`src/rtl/restore_ctrl.sv`:
```
// Power-on restore sequencer: pops {value,addr} backup entries and writes them back to the wrappers.
// Optional RESTORE_SKIP_DUP_EN: drop later entries whose address was already restored this session.
module restore_ctrl #(
  parameter int K = 10,
  parameter int N = 32,
  parameter int C = 8,
  localparam int LOG2_K = $clog2(K)
) (
  input  logic                Clk,
  input  logic                Rst,
  input  logic                Pwr_off,
  input  logic                Start_Restore,
  input  logic                IsEmpty_Buffer,
  input  logic [N+LOG2_K-1:0] PopVal_Buffer,
  output logic                PopEn_Buffer,
  output logic [N-1:0]        Restore_Vin_IC_Reg_Wrapper,
  output logic [K-1:0]        Restore_Ens_IC_Reg_Wrapper,
  output logic                Restore_Busy,
  output logic                Restore_Done,
  output logic                Restore_Err,
  output logic [C-1:0]        Restore_Cnt
);

  typedef enum logic [2:0] {
    IDLE,
    CHECK,
    POP,
    LATCH,
    WRITE,
    DONE
  } state_t;

  state_t state_q;
  state_t state_d;

  logic [N-1:0]      data_q;
  logic [LOG2_K-1:0] addr_q;
  logic              err_q;
  logic [C-1:0]      cnt_q;

  logic              clr;
  logic              start_ok;
  logic              addr_ok;
  logic              dup;
  logic              wr_en;
  logic [K-1:0]      sel;

  assign clr      = Rst | Pwr_off;
  assign start_ok = (state_q == IDLE) && Start_Restore;
  assign addr_ok  = int'(addr_q) < K;
  assign sel      = {{(K-1){1'b0}}, 1'b1} << addr_q;

`ifdef RESTORE_SKIP_DUP_EN
  logic [K-1:0] mask_q;

  assign dup = |(mask_q & sel);

  always_ff @(posedge Clk) begin
    if (clr) begin
      mask_q <= '0;
    end else if (start_ok) begin
      mask_q <= '0;
    end else if (wr_en) begin
      mask_q <= mask_q | sel;
    end
  end
`else
  assign dup = 1'b0;
`endif

  assign wr_en = (state_q == WRITE) && addr_ok && !dup;

  always_ff @(posedge Clk) begin
    if (clr) begin
      state_q <= IDLE;
    end else begin
      state_q <= state_d;
    end
  end

  always_comb begin
    state_d = state_q;
    unique case (state_q)
      IDLE:  if (Start_Restore) state_d = CHECK;
      CHECK: state_d = IsEmpty_Buffer ? DONE : POP;
      POP:   state_d = LATCH;
      LATCH: state_d = WRITE;
      WRITE: state_d = CHECK;
      DONE:  state_d = IDLE;
      default: state_d = IDLE;
    endcase
  end

  // Popped entry is valid during LATCH, one cycle after the pop strobe
  always_ff @(posedge Clk) begin
    if (clr) begin
      data_q <= '0;
      addr_q <= '0;
    end else if (state_q == LATCH) begin
      data_q <= PopVal_Buffer[LOG2_K +: N];
      addr_q <= PopVal_Buffer[LOG2_K-1:0];
    end
  end

  always_ff @(posedge Clk) begin
    if (clr) begin
      err_q <= 1'b0;
      cnt_q <= '0;
    end else if (start_ok) begin
      err_q <= 1'b0;
      cnt_q <= '0;
    end else begin
      if ((state_q == WRITE) && !addr_ok) begin
        err_q <= 1'b1;
      end
      if (wr_en && (cnt_q != {C{1'b1}})) begin
        cnt_q <= cnt_q + 1'b1;
      end
    end
  end

  assign PopEn_Buffer               = (state_q == POP);
  assign Restore_Vin_IC_Reg_Wrapper = data_q;
  assign Restore_Ens_IC_Reg_Wrapper = wr_en ? sel : '0;
  assign Restore_Busy               = (state_q != IDLE);
  assign Restore_Done               = (state_q == DONE);
  assign Restore_Err                = err_q;
  assign Restore_Cnt                = cnt_q;

endmodule

```
`config.mk`:
```
export PLATFORM = ihp-sg13g2
export DESIGN_NAME = restore_ctrl
export DESIGN_NICKNAME = d
export VERILOG_FILES = /design/src/rtl/restore_ctrl.sv
export SDC_FILE = /design/constraint.sdc
export NUM_CORES = 1
export LEC_CHECK = 0
export BUFFER_PORTS_ARGS = -buffer_cell sg13g2_buf_4
export CAP_MARGIN = 20
export CORE_MARGIN = 20
export CORE_UTILIZATION = 45
export DETAILED_ROUTE_END_ITERATION = 12
export PLACE_DENSITY_LB_ADDON = 0.12
export SLEW_MARGIN = 5
export SYNTH_ARGS = -nofsm -noshare
export SYNTH_HDL_FRONTEND = slang
export SYNTH_SLANG_ARGS = --single-unit
```
`constraint.sdc`:
```
create_clock -name Clk -period 0.9 [get_ports Clk]
set_input_delay 0.18 -clock Clk [delete_from_list [all_inputs] [get_ports Clk]]
set_output_delay 0.18 -clock Clk [all_outputs]
set_load 0.01 [all_outputs]
```
# Word level (Yosys, flattened, before mapping)
# Index checks and enable logic that the tools add are counted.
[word_totals]
reg_bits = 48
inputBits = 41
output_inout_bits = 54
wordCells = 28
[op_classes]
n_addsub = 1
magnitude_cmp = 1
eq_ne = 7
shifts = 1
muxes = 4
n_bitwise = 1
n_reduce_logical = 8
[op_table]
columns = ["op", "count"]
rows = [
  ["case mux 3 bit (5 select lines)", 1],
  ["2-to-1 mux 10 bit", 1],
  ["left shift 1 x 4 -> 10 bit, first input constant", 1],
  ["adder 8 x 1 -> 8 bit, second input constant", 1],
  ["!= test 8 bit, second input constant", 1],
  ["equality test 3 x 2 -> 1 bit, second input constant", 2],
  ["equality test 3 bit, second input constant", 2],
  ["2-to-1 mux 3 bit", 2],
  ["logical AND 1 bit", 4],
  ["less-than comparator 4 bit, second input constant", 1],
  ["equality test 3 x 1 -> 1 bit, second input constant", 1],
  ["zero test 3 bit", 1],
  ["nonzero test 3 bit", 1],
  ["!= test 2 bit, second input constant", 1],
  ["OR reduction 2 bit", 1],
  ["zero test 1 bit", 1],
  ["bitwise OR 1 bit", 1],
]

# Longest topological paths before layout
# Gate-level depths: netlist of the first run.
[depth]
depth_word = 3
mapped_depth = 7
ltp_nobuf = 4

# Least setup slack after synthesis of the first run
# Ideal clock, no wire load.
[synth_timing]
path_kind = "register to register"
startpoint = "register addr_q[1]"
endpoint = "register cnt_q[2] (netlist: Restore_Cnt[2])"
setup_time_ps = 123
arrival_ps = 848
required_ps = 777
path_slack_ps = -71
stages_incl_launch_ff = 7
path_buffers = 2
synth_period_minus_slack_ps = 971
path_cell_list = "dfrbpq_1 -> buf_8 -> o21ai_1 -> and4_1 -> buf_2 -> and4_1 -> nor3_1"
[synth_between]
elab_chain_len = 3
[synth_lines]
columns = ["item", "line_no", "source"]
rows = [
  ["start: declaration", "37", "logic [LOG2_K-1:0] addr_q;"],
  ["start signal: assignment", "101", "addr_q <= PopVal_Buffer[LOG2_K-1:0];"],
  ["less-than comparator 4 bit", "50", "assign addr_ok = int'(addr_q) < K;"],
  ["logical AND 1 bit", "71", "assign wr_en = (state_q == WRITE) && addr_ok && !dup;"],
  ["logical AND 1 bit", "116", "if (wr_en && (cnt_q != {C{1'b1}})) begin"],
  ["end signal: assignment", "117", "cnt_q <= cnt_q + 1'b1;"],
  ["end: declaration", "39", "logic [C-1:0] cnt_q;"],
]
# Every way passes these cells.
# A chain may end at the register's enable or synchronous reset.

# Worst setup path in the final report of the first run
[layout_timing]
startpoint = "register state_q[1]"
endpoint = "output port Restore_Ens_IC_Reg_Wrapper[4]"
[layout_between]
elab_chain_len = 3
[layout_lines]
columns = ["item", "line_no", "source"]
rows = [
  ["start: declaration", "33", "state_t state_q;"],
  ["start signal: assignment", "77", "state_q <= state_d;"],
  ["equality test 3 bit", "71", ""],
  ["logical AND 1 bit", "71", ""],
  ["2-to-1 mux 10 bit", "124", "assign Restore_Ens_IC_Reg_Wrapper = wr_en ? sel : '0;"],
  ["end: declaration", "17", "output logic [K-1:0] Restore_Ens_IC_Reg_Wrapper,"],
]
# Every way passes these cells.

==> results of run 1 <==
-- through the flow --
step	area, um2	worst slack [ps]	hold slack [ps]	total power [W]	std cells
floorplan	4600	-46.8	286	0.00298	308
global placement	6280	-75.4	282	0.00311	436
detailed placement	6280	-108	282	0.00311	436
CTS	7080	-303	97.7	0.00407	472
global route	7710	-486	77.9	0.00424	476
finish	7710	-406	101	0.00414	476
-- worst max-delay path, stage by stage (launching register included) --
cell and delay [ps]:
dfrbpq_1 190, nand2b_2 130, nor2_2 110, nand3b_1 150, buf_4 130, nor3_2 80
buf_4 120
-- how the worst max path moves through the flow --
stage | end | slack, ps | start
6_report | Restore_Ens_IC_Reg_Wrapper[4] | -410 | state_q[1]$_SDFFE_PP0P_
5_1_grt | Restore_Ens_IC_Reg_Wrapper[4] | -490 | state_q[1]$_SDFFE_PP0P_
4_1_cts | Restore_Ens_IC_Reg_Wrapper[1] | -300 | state_q[1]$_SDFFE_PP0P_
3_5_place_dp | Restore_Vin_IC_Reg_Wrapper[9]$_SDFFE_PP0P_ | -110 | state_q[2]$_SDFFE_PP0P_
3_3_place_gp | Restore_Cnt[1]$_SDFFE_PP0P_ | -80 | addr_q[2]$_SDFFE_PP0P_
2_1_floorplan | Restore_Ens_IC_Reg_Wrapper[5] | -50 | state_q[1]$_SDFFE_PP0P_
-- logic make-up (layout without fill, tap and decap cells) --
| logic type | Yosys count | in the layout |
|---|---|---|
| flip-flops | 48 | 48 |
| AO/OA/AOI/OAI | 53 | 53 |
| buffers and inverters | 26 | 194 |
| AND/OR/NAND/NOR | 133 | 133 |
| other | 1 | 48 |
-- timing repair --
item                       CTS  global route
gates resized for setup     82           101
setup endpoints to repair   59            63
pin swaps                   14            55
setup buffers               23            12
-- where the power goes --
group | switching [W] | internal (W)
combinational | 0.000129 | 0.000164
sequential | 0.00000211 | 0.00288
clock | 0.000508 | 0.000456
-- layout by cell type (no fill, tap or decap) --
cell / netlist / routed
nor3_1: 11 / 3
nor4_1: 4 / 2
and4_1: 6 / 4
nor3_2: 0 / 8
nand3_1: 1 / 1
inv_8: 0 / 1
nor2b_2: 1 / 4
nor4_2: 0 / 2
and3_1: 2 / 1
and4_2: 0 / 2
nand2b_2: 0 / 1
nand3b_1: 1 / 1
nor2_1: 13 / 7
and3_2: 0 / 1
buf_4: 2 / 102
tiehi: 1 / 48
o21ai_1: 5 / 5
nand2_1: 77 / 13
nor2_2: 0 / 6
inv_1: 8 / 5
nand4_1: 3 / 3
inv_2: 0 / 2
buf_16: 0 / 11
dfrbpq_2: 0 / 4
a21oi_1: 47 / 7
nor2b_1: 7 / 4
buf_8: 4 / 15
buf_2: 6 / 14
a21o_2: 0 / 1
and2_1: 5 / 5
nand2_2: 0 / 64
dfrbpq_1: 48 / 44
buf_1: 6 / 44
or2_1: 1 / 1
a21oi_2: 0 / 40
-- area by class of cell --
cell class	instances	area, um2
Clock buffer	16	181
Inverter	8	59.9
Tie cell	48	348
Timing Repair Buffer	170	2600
Fill cell	260	1050
Multi-Input combinational cell	186	2160
Sequential cell	48	2360
-- state kept, by name, summed over array words and instances, names as in the netlist --
register	count
Restore_Err	1
addr_q	4
state_q	3
Restore_Vin_IC_Reg_Wrapper	32
Restore_Cnt	8
-- metal layers --
layer,part of all wire [%],GRT usage [%],vias to the layer above
Metal1,-,-,1285
Metal2,56,22.3,1245
Metal3,40,12.2,83
Metal4,3.8,0,0
Metal5,0,0,-
==> results.py, run 1 <==
metrics = {
    "cts": {
        "clk_pin_slew_ps": 50,
        "cts_root_buf": "buf_4",
        "cts_buffers": 9,
        "clock_path_buffers": 2,
        "cts.htree.levels": 3,
        "cts_tree": "built",
        "hold_buffers": 0,
        "insertion_delay_ps": 230,
        "cts.sinks": 48,
    },
    "global_route": {
        "gr-total-overflow": 0,
        "grt_start_max_net_pins": 9,
        "grt_pass1_wl_um": 17100,
        "grt_pass1_vias": 2520,
        "grt.total_usage_pct": 8.34,
        "antenna_found_initial": 0,
    },
    "yosys": {
        "synth.most_common_cell": "nand2_1",
        "synth_xor_area_share_pct": 0,
        "synth.top_cell.area_share_pct": 55.8,
        "synth_top_cell_by_area": "dfrbpq_1",
        "synth_comb_area_leader": "simple AND/OR/NAND/NOR gates",
        "ys_warn_count": 1,
        "synth_cell_types": 24,
        "synthesis.area_per_instance_um2": 16.1,
        "ys_ff_latch": 48,
        "syn_inst": 261,
        "synth_common_cells": "nand2_1, dfrbpq_1, a21oi_1, nor2_1, nor3_1",
        "synthTopCellsByArea": "dfrbpq_1, nand2_1, a21oi_1, nor3_1, buf_8",
        "yosys_most_used_dff": "dfrbpq_1",
        "syn-cell-area_um2": 4210,
        "synth_compound_area_share_pct": 11.5,
        "synth-seq-area-share_pct": 55.8,
        "synth.area.mux_share_pct": 0,
        "synthSimpleGateAreaFrac_pct": 26.2,
    },
    "critical_path": {
        "worstPathMaxFanout": 4,
        "worstSetupPathType": "register to primary output",
        "required_ps": 720,
        "reg2reg_from": "state_q[1]$_SDFFE_PP0P_",
        "arrival_ps": 1130,
        "r2r_slack_ps": -290,
        "r2r_cells": 12,
        "end_kind": "primary output",
        "start_kind": "register",
        "r2r_end": "Restore_Err$_SDFFE_PP0P_",
    },
    "detailed_routing": {
        "dr.pass1.iters": 4,
        "drtIter0Drc": 199,
        "routed_wl_um": 13000,
        "dr_wl_metal3_um": 5220,
        "vias": 2613,
        "viasPerCell": 5.49,
        "wire_per_inst_um": 27.2,
        "drc": 0,
        "ant_nets": 0,
        "dr_wl_metal4_um": 491,
        "wl_metal2_um": 7250,
    },
    "power_and_ir_drop": {
        "p_leak_nw": 154,
        "max-vdd-ir-drop_uv": 7910,
        "p_per_area_nw_per_um2": 537,
    },
    "finish": {
        "drive_gt1_share_pct": 58.4,
        "utilization_pct": 88.1,
        "finalNetCount": 512,
        "area_growth_pct": 83.0,
        "antenna_cells": 0,
    },
    "timing": {
        "fmax_mhz": 765,
        "rsz0062_at_grt": "yes",
        "fin_setup_tns_ps": -14960,
        "period_needed_ps": 1310,
        "worst_pin_slew_ps": 273,
        "skew_ps": 8.53,
        "finalSetupViolations": 61,
        "slew-limit-headroom_pct": 89.1,
        "layout_setup_ws_ps": -406,
        "drv_slew": 0,
        "finalCritPeriodShare_pct": 145,
        "drv_fanout": 0,
        "hold_viol": 0,
    },
    "floorplanning": {
        "core_area_um2": 8750,
        "nWellTaps": 0,
        "ioPinCount": 95,
        "die_area_um2": 18700,
        "placementRows": 24,
        "die_w_um": 137,
        "start_util_pct": 48.1,
        "die_h_um": 137,
    },
    "hold_path": {
        "min_path_cells": 3,
        "holdPathEnd": "Restore_Vin_IC_Reg_Wrapper[19]$_SDFFE_PP0P_",
        "min_path_type": "input port to register",
        "min-delay-start": "PopVal_Buffer[23]",
    },
    "place": {
        "gp_congestion": 0.545,
        "portBuffers": 94,
        "detailedPlacementHpwl_um": 8010,
    },
    "outcome": {
        "violations": "negative setup slack",
        "status": "complete, but fails checks",
    },
    "job": {
        "drv_cap": 0,
    },
}
Power figures use the tool's default switching activity.
==> run 2, diff against run 1 <==
--- a/config.mk
+++ b/config.mk
@@ -11,6 +11,7 @@
 export CORE_UTILIZATION = 45
 export DETAILED_ROUTE_END_ITERATION = 12
 export PLACE_DENSITY_LB_ADDON = 0.12
+export SETUP_SLACK_MARGIN = 0.02
 export SLEW_MARGIN = 5
 export SYNTH_ARGS = -nofsm -noshare
 export SYNTH_HDL_FRONTEND = slang
==> results.py, run 2 (synthesized netlist as in run 1, its figures left out) <==
metrics = {
    "cts": {
        "clock_path_buffers": 2,
        "cts_buffers": 9,
        "cts_tree": "built",
        "cts.sinks": 48,
        "hold_buffers": 0,
        "clk_pin_slew_ps": 50,
        "cts.htree.levels": 3,
        "insertion_delay_ps": 230,
        "cts_root_buf": "buf_4",
    },
    "detailed_routing": {
        "vias": 2536,
        "dr.pass1.iters": 4,
        "routed_wl_um": 12500,
        "drtIter0Drc": 199,
        "ant_nets": 0,
        "viasPerCell": 5.35,
        "drc": 0,
        "wire_per_inst_um": 26.4,
    },
    "power_and_ir_drop": {
        "max-vdd-ir-drop_uv": 4240,
        "total_power_w": 0.00407,
        "p_per_area_nw_per_um2": 544,
        "p_leak_nw": 161,
    },
    "timing": {
        "hold_viol": 0,
        "layout_setup_ws_ps": -306,
        "finalSetupViolations": 60,
        "slew-limit-headroom_pct": 90.6,
        "fmax_mhz": 829,
        "drv_slew": 0,
        "skew_ps": 7.86,
        "drv_fanout": 0,
        "finalCritPeriodShare_pct": 134,
        "period_needed_ps": 1210,
        "rsz0062_at_grt": "yes",
        "worst_pin_slew_ps": 236,
    },
    "global_route": {
        "top_usage_layer": "Metal2",
        "antenna_found_initial": 0,
        "grt_start_max_net_pins": 9,
        "grtUsagemetal4_pct": 0,
        "grt_pass1_wl_um": 16700,
        "grt.total_usage_pct": 8.17,
        "gr-total-overflow": 0,
        "grt_pass1_vias": 2478,
        "use_metal2_pct": 22.2,
        "metal3_usage_pct": 11.7,
    },
    "finish": {
        "antenna_cells": 0,
        "largest_reg_flops": 32,
        "final_common_cell": "buf_4",
        "finalInstanceArea_um2": 7480,
        "area_growth_pct": 77.6,
        "drive_gt1_share_pct": 53.4,
        "multiInputGateArea_um2": 2070,
        "final_cell_mix": "buf_4, tiehi, buf_1",
        "seqCellArea_um2": 2370,
        "finalNetCount": 512,
        "fillers": 288,
    },
    "outcome": {
        "status": "complete, but fails checks",
        "violations": "negative setup slack",
    },
    "place": {
        "portBuffers": 94,
        "gp_congestion": 0.535,
        "detailedPlacementHpwl_um": 8400,
        "place_area_um2": 6290,
    },
    "hold_path": {
        "holdPathEnd": "Restore_Vin_IC_Reg_Wrapper[8]$_SDFFE_PP0P_",
        "min-delay-start": "PopVal_Buffer[12]",
        "min_path_type": "input port to register",
        "min_path_cells": 3,
    },
    "critical_path": {
        "worstSetupStartpoint": "state_q[1]$_SDFFE_PP0P_",
        "end_kind": "primary output",
        "worstSetupPathType": "register to primary output",
        "required_ps": 720,
        "worstPathMaxFanout": 3,
        "crit_slowest_cell": "dfrbpq_1",
        "r2r_cells": 7,
        "crit_chain": "nand2b_2 > nor2_2 > buf_1 > nand2_2 > nor4_2 > buf_4",
        "r2r_end": "Restore_Cnt[1]$_SDFFE_PP0P_",
        "start_kind": "register",
        "reg2reg_from": "state_q[2]$_SDFFE_PP0P_",
        "r2r_slack_ps": -230,
        "arrival_ps": 1030,
        "cp_slowest_stage_delay_ps": 180,
    },
    "floorplanning": {
        "die_area_um2": 18700,
        "die_w_um": 137,
        "start_util_pct": 48.1,
        "nWellTaps": 0,
        "placementRows": 24,
        "core_area_um2": 8750,
        "ioPinCount": 95,
        "die_h_um": 137,
    },
    "job": {
        "drv_cap": 0,
    },
}
[run 2: repair_timing]
item                       in CTS  in global routing
gates resized for setup        66                 82
setup endpoints to repair      58                 63
pin swaps                      23                 56
setup buffers                  19                 11
[run 2: where the power goes]
| group | internal, W | switching (W) | total, W |
|---|---|---|---|
| clock | 0.000431 | 0.000472 | 0.000902 |
| sequential | 0.00288 | 0.00000274 | 0.00288 |
| combinational | 0.000158 | 0.000123 | 0.000281 |
[run 2: how the worst max path moves through the flow]
| stage | endpoint | cells past startpoint |
|---|---|---|
| global route | Restore_Ens_IC_Reg_Wrapper[8] | 6 |
| finish | Restore_Ens_IC_Reg_Wrapper[8] | 6 |
| global placement | Restore_Cnt[1]$_SDFFE_PP0P_ | 6 |
| floorplan | Restore_Ens_IC_Reg_Wrapper[5] | 5 |
| detailed placement | Restore_Cnt[1]$_SDFFE_PP0P_ | 6 |
| CTS | Restore_Ens_IC_Reg_Wrapper[6] | 6 |
[run 2: layout make-up]
cell class | instances | share of cell area (%)
multi-input combinational | 186 | 27.7
clock buffer | 14 | 2.23
inverter | 8 | 0.800
sequential | 48 | 31.6
tie | 48 | 4.66
timing repair buffer | 170 | 33.0
[run 2: per-layer routing]
metal   wire (um)  up-vias  part of all wire (%)
Metal2       6790     1148                    54
Metal1          -     1285                     -
Metal5         26        -                  0.21
Metal4        709        2                   5.7
Metal3       5010      101                    40
[run 2: per-stage QoR]
| stage | std cells | utilization (%) | setup WS, ps | hold WS [ps] | setup TNS (ps) |
|---|---|---|---|---|---|
| 3_3_place_gp | 437 | 71.8 | -69.3 | 281 | -799 |
| 3_5_place_dp | 438 | 71.9 | -118 | 286 | -2790 |
| 2_1_floorplan | 308 | - | -46.8 | 286 | -557 |
| 4_1_cts | 469 | 80.4 | -306 | 100 | -7030 |
| 5_1_grt | 474 | 85.5 | -390 | 95.0 | -14620 |
| 6_report | 474 | 85.5 | -306 | 118 | -12240 |
[run 2: worst max-delay path: cells and delay by family, from the launching register on]
| kind | cells | cell delay (ps) |
|---|---|---|
| buffers and inverters | 2 | 230 |
| DFF | 1 | 180 |
| and+or+nand+nor | 4 | 400 |
==> run 3, diff against run 2 <==
--- a/config.mk
+++ b/config.mk
@@ -5,11 +5,11 @@
 export SDC_FILE = /design/constraint.sdc
 export NUM_CORES = 1
 export LEC_CHECK = 0
-export BUFFER_PORTS_ARGS = -buffer_cell sg13g2_buf_4
 export CAP_MARGIN = 20
 export CORE_MARGIN = 20
-export CORE_UTILIZATION = 45
+export CORE_UTILIZATION = 54
 export DETAILED_ROUTE_END_ITERATION = 12
+export DONT_BUFFER_PORTS = 1
 export PLACE_DENSITY_LB_ADDON = 0.12
 export SETUP_SLACK_MARGIN = 0.02
 export SLEW_MARGIN = 5
==> results.py, run 3 (synthesized netlist as in run 1, its figures left out) <==
metrics = {
    "outcome": {
        "status": "complete, but fails checks",
        "violations": "negative setup slack",
    },
    "global_route": {
        "grt_pass1_vias": 1976,
        "grt.total_usage_pct": 7.64,
        "antenna_found_initial": 0,
        "grt_pass1_wl_um": 13400,
        "gr-total-overflow": 0,
        "grt_start_max_net_pins": 9,
    },
    "place": {
        "detailedPlacementHpwl_um": 7050,
        "gp_congestion": 0.542,
        "portBuffers": 0,
        "dp_cells": 347,
    },
    "cts": {
        "cts.sinks": 48,
        "hold_buffers": 0,
        "insertion_delay_ps": 230,
        "clock_path_buffers": 2,
        "clk_pin_slew_ps": 50,
        "cts.htree.levels": 3,
        "cts_tree": "built",
        "cts_root_buf": "buf_4",
        "cts_buffers": 9,
    },
    "timing": {
        "finalSetupViolations": 59,
        "worst_pin_slew_ps": 180,
        "fin_setup_tns_ps": -7770,
        "drv_fanout": 0,
        "layout_setup_ws_ps": -255,
        "slew-limit-headroom_pct": 92.8,
        "hold_viol": 0,
        "drv_slew": 0,
        "holdWs_ps": 50.4,
        "period_needed_ps": 1150,
        "rsz0062_at_grt": "yes",
        "finalCritPeriodShare_pct": 128,
        "skew_ps": 4.58,
        "fmax_mhz": 866,
    },
    "finish": {
        "fillers": 325,
        "final_common_cell": "nand2_1",
        "largest_reg_flops": 32,
        "antenna_cells": 0,
        "finalNetCount": 412,
        "final_cells": 376,
        "drive_gt1_share_pct": 23.4,
        "final_cell_mix": "nand2_1, tiehi, buf_1",
        "area_growth_pct": 31.7,
    },
    "floorplanning": {
        "die_w_um": 128,
        "core_area_um2": 7300,
        "die_h_um": 128,
        "nWellTaps": 0,
        "placementRows": 22,
        "die_area_um2": 16500,
        "ioPinCount": 95,
        "start_util_pct": 57.7,
    },
    "power_and_ir_drop": {
        "pwr-share-seq_pct": 73.6,
        "switching_share_pct": 13.8,
        "comb_power_share_pct": 3.0,
        "p_sw_w": 0.000541,
        "p_leak_nw": 141,
        "p_per_area_nw_per_um2": 707,
        "p_int_w": 0.00338,
        "p_clk_share_pct": 23.5,
        "max-vdd-ir-drop_uv": 6310,
    },
    "detailed_routing": {
        "viasPerCell": 5.36,
        "wl_metal2_um": 4920,
        "vias": 2017,
        "ant_nets": 0,
        "dr_wl_metal3_um": 4070,
        "dr_wl_metal4_um": 306,
        "dr.pass1.iters": 4,
        "drc": 0,
        "drtIter0Drc": 99,
        "routed_wl_um": 9290,
        "wire_per_inst_um": 24.7,
    },
    "critical_path": {
        "start_kind": "register",
        "required_ps": 720,
        "end_kind": "primary output",
        "arrival_ps": 970,
        "worstSetupPathType": "register to primary output",
        "worstPathMaxFanout": 3,
    },
    "hold_path": {
        "min_path_type": "input port to register",
    },
    "job": {
        "drv_cap": 0,
    },
}
==> run 3: final cells by class <==
class	instances	area (um2)	area share (%)
Timing Repair Buffer	70	846	15.2
Inverter	8	49.0	0.884
Sequential cell	48	2360	42.6
Multi-Input combinational cell	186	1760	31.7
Clock buffer	16	181	3.27
Tie cell	48	348	6.28
==> run 3: routing by layer <==
| metal | up-vias | global-route usage (%) | part of all wire (%) |
|---|---|---|---|
| Metal1 | 1082 | - | - |
| Metal2 | 882 | 20.1 | 53 |
| Metal3 | 51 | 11.5 | 44 |
| Metal4 | 2 | 0 | 3.3 |
| Metal5 | - | 0 | 0 |
==> run 3: repair_timing <==
action                                  in CTS  in global routing
resized for setup                           31                 41
endpoints found under the setup margin      59                 59
setup buffers                                6                  7
pin swaps                                    9                 11
==> run 3: stage by stage <==
stage          utilization [%]  total power [W]  worst slack, ps  area, um2
6_report                  75.9          0.00392             -255       5540
5_1_grt                   75.9          0.00404             -333       5540
4_1_cts                   71.4          0.00393             -271       5210
3_5_place_dp              66.3          0.00300            -69.2       4840
3_3_place_gp              66.3          0.00300            -62.1       4840
2_1_floorplan                -          0.00298            -46.8       4610
==> run 3: critical path, stage by stage, from the launching register on <==
cell and delay (ps):
dfrbpq_2 190, nand2b_2 130, nor2_2 80, nand2_1 100, nor4_1 120, buf_2 130
==> run 3: power by group through the flow <==
stage               Sequential (W)  Clock (W)  Combinational [W]
finish                     0.00288   0.000920           0.000116
CTS                        0.00288   0.000951          0.0000962
detailed placement         0.00292          0          0.0000808
global placement           0.00292          0          0.0000807
global route               0.00288    0.00104           0.000129
floorplan                  0.00292          0          0.0000630
==> run 3: final timing paths <==
| check | startpoint | end | slack [ps] | cells past startpoint |
|---|---|---|---|---|
| max reg2reg | state_q[1]$_SDFFE_PP0P_ | Restore_Vin_IC_Reg_Wrapper[17]$_SDFFE_PP0P_ | -170 | 8 |
| min reg2reg | Restore_Cnt[1]$_SDFFE_PP0P_ | Restore_Cnt[1]$_SDFFE_PP0P_ | 300 | 1 |
| max | state_q[1]$_SDFFE_PP0P_ | Restore_Ens_IC_Reg_Wrapper[9] | -250 | 5 |
| min | PopVal_Buffer[23] | Restore_Vin_IC_Reg_Wrapper[19]$_SDFFE_PP0P_ | 50 | 2 |
